--- config.mk ---
export PLATFORM = ihp-sg13g2
export DESIGN_NAME = data_mem_arbiter
export DESIGN_NICKNAME = d
export VERILOG_FILES = /design/src/rtl/data_mem_arbiter.sv
export SDC_FILE = /design/constraint.sdc
export NUM_CORES = 1
export LEC_CHECK = 0
export ABC_AREA = 1
export BUFFER_PORTS_ARGS = -buffer_cell sg13g2_buf_2
export CORE_UTILIZATION = 49
export DETAILED_ROUTE_END_ITERATION = 8
export PLACE_DENSITY = 0.82
export SYNTH_ARGS = -nofsm -noshare
export SYNTH_HDL_FRONTEND = slang
export SYNTH_SLANG_ARGS = --single-unit
--- constraint.sdc ---
create_clock -name clk -period 4.7 [get_ports clk]
set_input_delay 1.175 -clock clk [delete_from_list [all_inputs] [get_ports clk]]
set_output_delay 1.175 -clock clk [all_outputs]
set_load 0.02 [all_outputs]
--- src/rtl/data_mem_arbiter.sv ---
// data_mem_arbiter
// Two-port round-robin arbiter in front of a single-ported data memory.
// Port 0 is normally the CPU and port 1 a loader/DMA engine. Each transaction
// takes exactly three cycles: IDLE (grant), ACCESS (memory strobe) and
// DONE (one-cycle ack).
//
// Ports
//   clk, rst                 clock, asynchronous active-high reset
//   req0/1, we0/1            request and write-enable per port
//   addr0/1, wdata0/1        byte address (word aligned) and write data
//   ack0/1, err0/1           completion pulse and reject flag (valid with ack)
//   rdata0/1                 last successful read result per port
//   mem_address, mem_write_data, mem_read, mem_write
//                            memory-side strobes, active only in ACCESS
//   mem_read_data            combinational read data from memory
//   busy                     high whenever a transaction is in flight
module data_mem_arbiter #(
  parameter int ADDR_BITS = 16
) (
  input  logic        clk,
  input  logic        rst,
  input  logic        req0,
  input  logic        req1,
  input  logic        we0,
  input  logic        we1,
  input  logic [31:0] addr0,
  input  logic [31:0] addr1,
  input  logic [31:0] wdata0,
  input  logic [31:0] wdata1,
  output logic        ack0,
  output logic        ack1,
  output logic        err0,
  output logic        err1,
  output logic [31:0] rdata0,
  output logic [31:0] rdata1,
  output logic [31:0] mem_address,
  output logic [31:0] mem_write_data,
  output logic        mem_read,
  output logic        mem_write,
  input  logic [31:0] mem_read_data,
  output logic        busy
);

  typedef enum logic [1:0] {
    IDLE   = 2'd0,
    ACCESS = 2'd1,
    DONE   = 2'd2
  } state_t;

  state_t      state_q, state_d;
  logic        grant_q, grant_d;
  logic        lastGrant_q, lastGrant_d;
  logic        we_q, we_d;
  logic [31:0] addr_q, addr_d;
  logic [31:0] wdata_q, wdata_d;
  logic        err_q, err_d;
  logic [31:0] rdata0_q, rdata0_d;
  logic [31:0] rdata1_q, rdata1_d;

  logic        pick;
  logic        selWe;
  logic [31:0] selAddr;
  logic [31:0] selWdata;
  logic        selErr;

  // Round-robin choice: on contention the port not granted last wins,
  // otherwise whichever port is requesting alone.
  always_comb begin
    pick     = (req0 && req1) ? ~lastGrant_q : req1;
    selWe    = pick ? we1 : we0;
    selAddr  = pick ? addr1 : addr0;
    selWdata = pick ? wdata1 : wdata0;
    selErr   = (selAddr[1:0] != 2'b00) || ((selAddr >> ADDR_BITS) != 32'd0);
  end

  // State and transaction registers. Reset parks the pointer on port 1 so
  // port 0 wins the first contention.
  always_ff @(posedge clk or posedge rst) begin
    if (rst) begin
      state_q     <= IDLE;
      grant_q     <= 1'b0;
      lastGrant_q <= 1'b1;
      we_q        <= 1'b0;
      addr_q      <= 32'd0;
      wdata_q     <= 32'd0;
      err_q       <= 1'b0;
      rdata0_q    <= 32'd0;
      rdata1_q    <= 32'd0;
    end else begin
      state_q     <= state_d;
      grant_q     <= grant_d;
      lastGrant_q <= lastGrant_d;
      we_q        <= we_d;
      addr_q      <= addr_d;
      wdata_q     <= wdata_d;
      err_q       <= err_d;
      rdata0_q    <= rdata0_d;
      rdata1_q    <= rdata1_d;
    end
  end

  // Next-state and output decode. Memory strobes are decoded from the
  // registered state so that an asynchronous reset drops them at once.
  always_comb begin
    state_d        = state_q;
    grant_d        = grant_q;
    lastGrant_d    = lastGrant_q;
    we_d           = we_q;
    addr_d         = addr_q;
    wdata_d        = wdata_q;
    err_d          = err_q;
    rdata0_d       = rdata0_q;
    rdata1_d       = rdata1_q;
    ack0           = 1'b0;
    ack1           = 1'b0;
    err0           = 1'b0;
    err1           = 1'b0;
    mem_address    = 32'd0;
    mem_write_data = 32'd0;
    mem_read       = 1'b0;
    mem_write      = 1'b0;
    busy           = (state_q != IDLE);

    case (state_q)
      IDLE: begin
        if (req0 || req1) begin
          state_d = ACCESS;
          grant_d = pick;
          we_d    = selWe;
          addr_d  = selAddr;
          wdata_d = selWdata;
          err_d   = selErr;
        end
      end

      ACCESS: begin
        state_d     = DONE;
        lastGrant_d = grant_q;
        if (!err_q) begin
          mem_address    = addr_q;
          mem_write_data = wdata_q;
          mem_write      = we_q;
          mem_read       = ~we_q;
          if (!we_q) begin
            if (grant_q) begin
              rdata1_d = mem_read_data;
            end else begin
              rdata0_d = mem_read_data;
            end
          end
        end
      end

      DONE: begin
        state_d = IDLE;
        ack0    = ~grant_q;
        ack1    = grant_q;
        err0    = ~grant_q & err_q;
        err1    = grant_q & err_q;
      end

      default: begin
        state_d = IDLE;
      end
    endcase
  end

  assign rdata0 = rdata0_q;
  assign rdata1 = rdata1_q;

endmodule
==> flow_summary.toml, run 1 <==
[finish]
area_growth_pct = 36.60
drive_gt1_share_pct = 34.49
fillCellCount = 1120
finalNetCount = 1290
diodes = 0

[die]
dieWidth_um = 189.7
core_um2 = 23300
dieArea_um2 = 35980
die_h_um = 189.7
num_rows = 40
start_util_pct = 50.32
tap_cells = 0
ios = 301

[grt]
overflow = 0
use_metal2_pct = 25.62
use_metal4_pct = 0.04968
grt_pass1_vias = 6401
grt_pass1_wl_um = 44700
grt.busiest_layer = "Metal2"
globalRoutemetal3Util_pct = 18.50
antenna_found_initial = 0
grt_max_degree = 17
track_usage_pct = 10.87

[clock_network]
ctsHoldBuffers = 0
cts_sinks = 134
cts_max_level = 5
cts_buffer_depth = 3
cts-buffers-inserted = 49
path_clk_slew_ns = 0.02
insertion_delay_ns = 0.37
cts_tree = "built"
cts_setup_buffers = 0
ctsResizeCount = 0
ctsRootBufferMaster = "buf_8"

[place]
post-dp-hpwl_um = 24150
place.gp.congestion = 0.6214
port_buffers = 300

[setup_path]
crit_path_end_kind = "primary output"
worstPathArrival_ns = 1.86
required_ns = 3.52
critical_path.max_fanout = 8
start_kind = "register"
worstSetupPathType = "register to primary output"

[status]
outcome = "finished, violations left"
violations = "fanout limit"

[power]
ir_drop_mv = 2.973
p_total_w = 0.004092
leakage_nw = 586.9
p_per_area_nw_per_um2 = 255.5

[logic_synthesis]
seq_area_frac_synth_pct = 56.01
synth_seq_cells = 134
netlist_area_um2 = 11720
synth_warnings = 1
synth_cell_type_count = 28
avgSynthCellArea_um2 = 15.99
syn_nets = 899
synth_cells = 733

[route]
wl_metal2_um = 15050
ant_nets = 0
first_iter_violations = 351
dr_wl_metal4_um = 542
drc = 0
dr.pass1.iters = 5
wl_metal3_um = 14130
vias = 6148
viasPerCell = 5.450
drt-total-wl_um = 29720
wl_per_cell_um = 26.35

[timing]
worst_slew_pin_slew_ns = 0.2283
period_share_pct = 64.67
fin_skew_ns = 0.007873
rsz0062_at_grt = "no"
hold_viol = 0
relSlewSlack_pct = 90.90
finalSetupTns_ns = 0
max_freq_mhz = 329.0
fanout_violations = 1
period_minus_slack_ns = 3.040
finalSetupViolations = 0
drv_slew = 0

[flow_run]
cap_violations = 0

[worst_hold_path]
hold_class = "register to register"
==> cell usage in the layout, fill, tap and decap left out, types with 3 or more instances in the layout <==
cell,n
nor2_2,4
mux2_1,6
nand2_1,137
dfrbpq_1,134
buf_2,300
nor2_1,65
o21ai_1,68
buf_1,89
a21oi_1,58
a22oi_1,47
nand3_1,7
inv_2,3
nand2b_2,7
nand2b_1,6
inv_1,98
nand2_2,20
buf_16,16
buf_8,33
nor2b_1,18
==> worst max-delay path: stages (launching register included) <==
cell and delay, ns:
dfrbpq_1 0.19, inv_2 0.05, nor3_2 0.03, inv_1 0.15, buf_1 0.21, buf_1 0.19
buf_1 0.18, buf_1 0.15, buf_1 0.17, nor2_1 0.06, buf_2 0.10
==> cell type report <==
type                            instances  area [um^2]  share of cell area (%)
Clock buffer                           49         1504                   9.393
Clock inverter                          6        32.66                  0.2039
Inverter                               97        551.6                   3.444
Multi-Input combinational cell        453         3993                   24.94
Sequential cell                       134         6565                   40.99
Timing Repair Buffer                  389         3368                   21.03
==> per-stage QoR <==
step                      hold WS (ns)  area [um^2]  setup slack (ns)  instances  util [%]
final                           0.2856        16010             1.660       1128     68.74
after global routing            0.2969        16010             1.516       1128     68.74
after CTS                       0.2877        16010             1.659       1128     68.74
after detailed placement        0.2797        14480             2.045       1073     62.14
after global placement          0.2762        14480             2.129       1073     62.14
after floorplan                 0.2709        11720             1.028        733         -
==> flip-flops by register name, indices dropped and copies added, names as in the netlist <==
register / flops
addr_q: 32
err_q: 1
grant_q: 1
lastGrant_q: 1
rdata0: 32
rdata1: 32
state_q: 2
wdata_q: 32
we_q: 1
==> power breakdown <==
part	internal [W]	switching, W	total (W)
logic	0.000279	0.000419	0.000699
registers	0.00190	0.0000733	0.00198
clock network	0.00101	0.000405	0.00142
==> synthesized netlist by cell type <==
| library cell | instances | area, um^2 |
|---|---|---|
| a21oi_1 | 58 | 526.2 |
| a21oi_2 | 2 | 29.03 |
| a22oi_1 | 47 | 509.9 |
| and2_1 | 2 | 18.14 |
| buf_1 | 13 | 94.35 |
| buf_16 | 1 | 45.36 |
| buf_2 | 13 | 117.9 |
| buf_4 | 18 | 261.3 |
| buf_8 | 4 | 94.35 |
| dfrbpq_1 | 134 | 6564 |
| inv_1 | 92 | 500.8 |
| inv_2 | 3 | 21.77 |
| inv_4 | 1 | 10.89 |
| inv_8 | 1 | 18.14 |
| mux2_1 | 6 | 108.9 |
| nand2_1 | 137 | 994.3 |
| nand2_2 | 20 | 217.7 |
| nand2b_1 | 6 | 54.43 |
| nand2b_2 | 7 | 101.6 |
| nand3_1 | 7 | 63.50 |
| nand3b_1 | 2 | 25.40 |
| nor2_1 | 65 | 471.7 |
| nor2_2 | 4 | 43.55 |
| nor2b_1 | 18 | 163.3 |
| nor2b_2 | 1 | 12.70 |
| nor3_1 | 2 | 18.14 |
| nor3_2 | 1 | 16.33 |
| o21ai_1 | 68 | 616.9 |
==> metal layers <==
layer   up-vias  part of all wire, %
Metal5        -                    0
Metal4        0                  1.8
Metal2     2795                   51
Metal3      114                   48
Metal1     3239                    -
==> final timing paths <==
check	from	endpoint	slack, ns	cells past startpoint
min reg2reg	rdata0[6]	rdata0[6]	0.29	2
max reg2reg	state_q[0]	rdata0[19]	2.96	11
max	state_q[0]	mem_address[3]	1.66	10
max in group asynchronous	rst	addr_q[20]	2.65	6
min in group asynchronous	rst	rdata1[14]	1.10	2
min	rdata0[6]	rdata0[6]	0.29	2
==> logic make-up (layout without fill, tap and decap cells) <==
family / Yosys count / count (layout) / share of synthesized area, %
AO/OA/AOI/OAI: 175 / 175 / 14.35
AND/OR/NAND/NOR: 272 / 272 / 18.78
multiplexers: 6 / 6 / 0.9288
buffers and inverters: 146 / 541 / 9.938
flip-flops: 134 / 134 / 56.01
Note: power is estimated with default switching activity, not from simulation.
==> run 2, diff against run 1 <==
- clock period: 4.7 -> 3 ns (I/O delays scaled with it)
==> flow_summary.toml, run 2 (synthesized netlist as in run 1, its figures left out) <==
[setup_path]
critical_path.max_fanout = 8
worstSetupPathType = "register to primary output"
crit-reg2reg-launch = "state_q[0]"
startpoint = "err_q"
crit_path_end_kind = "primary output"
worstRegToRegCells = 10
cpMostUsedCell = "buf_1"
crit_end = "mem_write_data[27]"
required_ns = 2.25
worstPathArrival_ns = 1.48
worstPathCellList = "nor3_2 -> inv_1 -> buf_1 -> buf_1 -> buf_1 -> nor2_1 -> buf_2"
r2r_slack_ns = 1.44
rr_endpoint = "rdata1[25]"
slowest_stage = "dfrbpq_1"
start_kind = "register"
cpPeakStageDelay_ns = 0.22

[worst_hold_path]
hold_class = "register to register"

[timing]
finalSetupViolations = 0
worst_slew_pin_slew_ns = 0.2498
drv_slew = 0
whs_ns = 0.2828
fin_skew_ns = 0.01211
period_share_pct = 74.39
rsz0062_at_grt = "no"
max_freq_mhz = 448.1
fanout_violations = 1
relSlewSlack_pct = 90.04
finalSetupTns_ns = 0
hold_viol = 0
period_minus_slack_ns = 2.232

[grt]
grt_pass1_wl_um = 45780
overflow = 0
grt_pass1_vias = 6559
grt_max_degree = 17
antenna_found_initial = 0
track_usage_pct = 11.10

[route]
ant_nets = 0
wl_metal2_um = 14730
viasPerCell = 5.535
top_layer_used = "Metal5"
vias = 6293
first_iter_violations = 404
drt-total-wl_um = 30380
dr.pass1.iters = 7
wl_per_cell_um = 26.72
dr_wl_metal4_um = 920
drc = 0
wl_metal3_um = 14710

[place]
post-dp-hpwl_um = 24330
place.gp.congestion = 0.6154
port_buffers = 300

[die]
die_h_um = 189.7
start_util_pct = 50.32
ios = 301
core_um2 = 23300
tap_cells = 0
num_rows = 40
dieWidth_um = 189.7
dieArea_um2 = 35980

[power]
leakage_nw = 593.1
p_total_w = 0.006435
p_per_area_nw_per_um2 = 400.1
ir_drop_mv = 4.369

[clock_network]
cts_buffer_depth = 3
ctsRootBufferMaster = "buf_8"
ctsHoldBuffers = 0
cts_tree = "built"
cts_max_level = 5
ctsResizeCount = 0
cts_sinks = 134
cts-buffers-inserted = 49
path_clk_slew_ns = 0.02
cts_setup_buffers = 0
insertion_delay_ns = 0.36

[status]
outcome = "finished, violations left"
violations = "fanout limit"

[finish]
drive_gt1_share_pct = 34.30
area_growth_pct = 37.18
layout_commonest_cell = "buf_2"
diodes = 0
final_util_pct = 69.03
final_cell_mix = "300 x buf_2, 137 x nand2_1, 134 x dfrbpq_1"
finalNetCount = 1299

[flow_run]
cap_violations = 0
run 2: area by class of cell:
cell class / instances / area [um^2]
fill: 1086 / 7216
sequential: 134 / 6565
multi-input combinational: 453 / 3993
timing repair buffer: 398 / 3433
clock buffer: 49 / 1504
inverter: 97 / 553.4
clock inverter: 6 / 32.66
run 2: metrics by stage:
step | std cells | setup WS, ns | instance area, um^2
6_report | 1137 | 0.7683 | 16080
5_1_grt | 1137 | 0.6055 | 16080
4_1_cts | 1137 | 0.7221 | 16080
3_5_place_dp | 1082 | 0.9163 | 14540
3_3_place_gp | 1082 | 1.025 | 14540
2_1_floorplan | 733 | 0.8714 | 11720
run 2: worst min path at each step:
stage               slack, ns    endpoint        from  cells after the start
CTS                      0.29  rdata1[21]  rdata1[21]                      2
floorplan                0.27  addr_q[23]  addr_q[23]                      2
global route             0.30  rdata0[29]  rdata0[29]                      2
finish                   0.28  rdata1[22]  rdata1[22]                      2
global placement         0.28  rdata1[22]  rdata1[22]                      2
detailed placement       0.28  rdata1[27]  rdata1[27]                      2
run 2: metal layers:
metal,GRT usage (%),vias to the layer above
Metal1,-,3257
Metal2,25.81,2856
Metal3,19.11,175
Metal4,0.1242,5
Metal5,0,-
run 2: power by group:
| group | internal, W | switching, W | total [W] |
|---|---|---|---|
| combinational | 0.000436 | 0.000668 | 0.00110 |
| sequential | 0.00298 | 0.000115 | 0.00310 |
| clock | 0.00158 | 0.000649 | 0.00223 |
| total | 0.00500 | 0.00143 | 0.00643 |
run 2: worst max-delay path, delay by kind of cell (launching register included):
family / cells / cell delay [ns]
AND/OR/NAND/NOR: 2 / 0.12
flip-flops: 1 / 0.22
buffers and inverters: 5 / 0.78
==> run 3, diff against run 2 <==
- CORE_UTILIZATION: 49 -> 45
- PLACE_DENSITY: 0.82 -> 0.79
- clock period: 3 -> 2 ns (I/O delays scaled with it)
==> flow_summary.toml, run 3 (synthesized netlist as in run 1, its figures left out) <==
[flow_run]
cap_violations = 0

[die]
start_util_pct = 45.92
tap_cells = 0
dieArea_um2 = 38570
die_h_um = 196.4
core_um2 = 25530
ios = 301
dieWidth_um = 196.4
num_rows = 42

[clock_network]
cts-buffers-inserted = 49
cts_max_level = 5
insertion_delay_ns = 0.37
cts_sinks = 134
ctsRootBufferMaster = "buf_8"
path_clk_slew_ns = 0.02
ctsHoldBuffers = 0
cts_buffer_depth = 3
cts_tree = "built"

[place]
post-dp-hpwl_um = 24610
place.gp.congestion = 0.6203
post-place-ws_ns = 0.3754
port_buffers = 300

[timing]
relSlewSlack_pct = 90.75
drv_slew = 0
worst_slew_pin_slew_ns = 0.2319
hold_viol = 0
rsz0062_at_grt = "no"
fin_ws_ns = 0.1070
period_share_pct = 94.65
fanout_violations = 1
finalSetupViolations = 0
finalSetupTns_ns = 0
fin_skew_ns = 0.01056
max_freq_mhz = 528.3
period_minus_slack_ns = 1.893

[setup_path]
cpPeakStageDelay_ns = 0.22
cpMostUsedCell = "buf_2"
critical_path.top_delay_family = "buffers and inverters"
required_ns = 1.50
crit_buf_inv = 4
worstPathCellList = "nor3_2 -> inv_2 -> buf_2 -> buf_1 -> nor2_1 -> buf_2"
crit_path_end_kind = "primary output"
slowest_stage = "dfrbpq_1"
worstRegToRegCells = 7
critical_path.max_fanout = 8
worstSetupPathType = "register to primary output"
worstPathArrival_ns = 1.39
crit_cells = 6
start_kind = "register"

[finish]
final_cell_mix = "306 x buf_2, 137 x nand2_1, 134 x dfrbpq_1"
diodes = 0
finalNetCount = 1301
area_growth_pct = 37.47
layout_commonest_cell = "buf_2"
drive_gt1_share_pct = 34.94

[route]
ant_nets = 0
first_iter_violations = 316
drt-total-wl_um = 30630
vias = 6257
dr.pass1.iters = 5
drc = 0
wl_per_cell_um = 26.90
viasPerCell = 5.493

[power]
p_clk_share_pct = 34.7
swShare_pct = 22.25
leakage_nw = 725.3
pwr-share-seq_pct = 48.2
p_int_w = 0.007512
ir_drop_mv = 6.270
comb_power_share_pct = 17.1
p_per_area_nw_per_um2 = 599.6
p_sw_w = 0.002150

[grt]
grt_pass1_vias = 6556
grt_max_degree = 17
track_usage_pct = 10.42
grt_pass1_wl_um = 46020
antenna_found_initial = 0
overflow = 0

[status]
violations = "fanout limit"
outcome = "finished, violations left"

[worst_hold_path]
holdPathStages = 2
hold_class = "register to register"
[run 3: cell count changes in the layout (fill, tap and decap cells not counted), sizes merged]
| cell | previous run | this run |
|---|---|---|
| buf | 447 | 449 |
[run 3: worst paths after layout]
| path | from | endpoint | slack, ns |
|---|---|---|---|
| setup / recovery | err_q | mem_address[15] | 0.11 |
| hold / removal | rdata0[21] | rdata0[21] | 0.28 |
| setup reg to reg | err_q | rdata0[14] | 0.63 |
| hold reg to reg | rdata0[21] | rdata0[21] | 0.28 |
| max in group asynchronous | rst | addr_q[17] | 1.08 |
| min in group asynchronous | rst | wdata_q[8] | 0.56 |
[run 3: through the flow]
step	cell area, um^2	hold WS [ns]	utilization (%)	std cells	power, W
6_report	16120	0.2832	63.13	1139	0.009662
3_3_place_gp	14580	0.2760	57.10	1084	0.006228
2_1_floorplan	11720	0.2709	-	733	0.005779
3_5_place_dp	14580	0.2812	57.10	1084	0.006288
4_1_cts	16110	0.2684	63.12	1139	0.009674
5_1_grt	16120	0.2759	63.13	1139	0.01003
[run 3: power groups by stage]
| stage | logic, W | clock network (W) | registers, W |
|---|---|---|---|
| after floorplan | 0.00111 | 0 | 0.00467 |
| after global placement | 0.00157 | 0 | 0.00466 |
| after detailed placement | 0.00161 | 0 | 0.00467 |
| after CTS | 0.00163 | 0.00338 | 0.00466 |
| after global routing | 0.00182 | 0.00351 | 0.00470 |
| final | 0.00165 | 0.00335 | 0.00465 |
[run 3: layer usage]
metal   part of all wire (%)  track usage (%)  vias up  routed length, um
Metal1                     -                -     3272                  -
Metal2                    50            24.48     2868              15350
Metal3                    48            17.84      117              14780
Metal4                   1.6          0.03456        0                500
Metal5                     0                0        -                  0
[run 3: worst register-to-register path: stages, from the launching register on]
cell and delay, ns:
dfrbpq_1 0.22, nor3_2 0.12, inv_2 0.11, nor2_2 0.10
nand2_1 0.21, buf_1 0.19, buf_1 0.17, o21ai_1 0.13
[run 3: area by class of cell]
class                   count  area (um^2)
multi-input cells         453         3993
clock buffers              49         1504
fillers                  1285         9413
repair buffers            400         3466
inverters                  97        555.2
clock inverters             6        32.66
flip-flops and latches    134         6565
[run 3: what timing repair did]
action,in CTS,in global routing
resized for setup,0,1
setup buffers,0,0
setup endpoints to repair,0,3
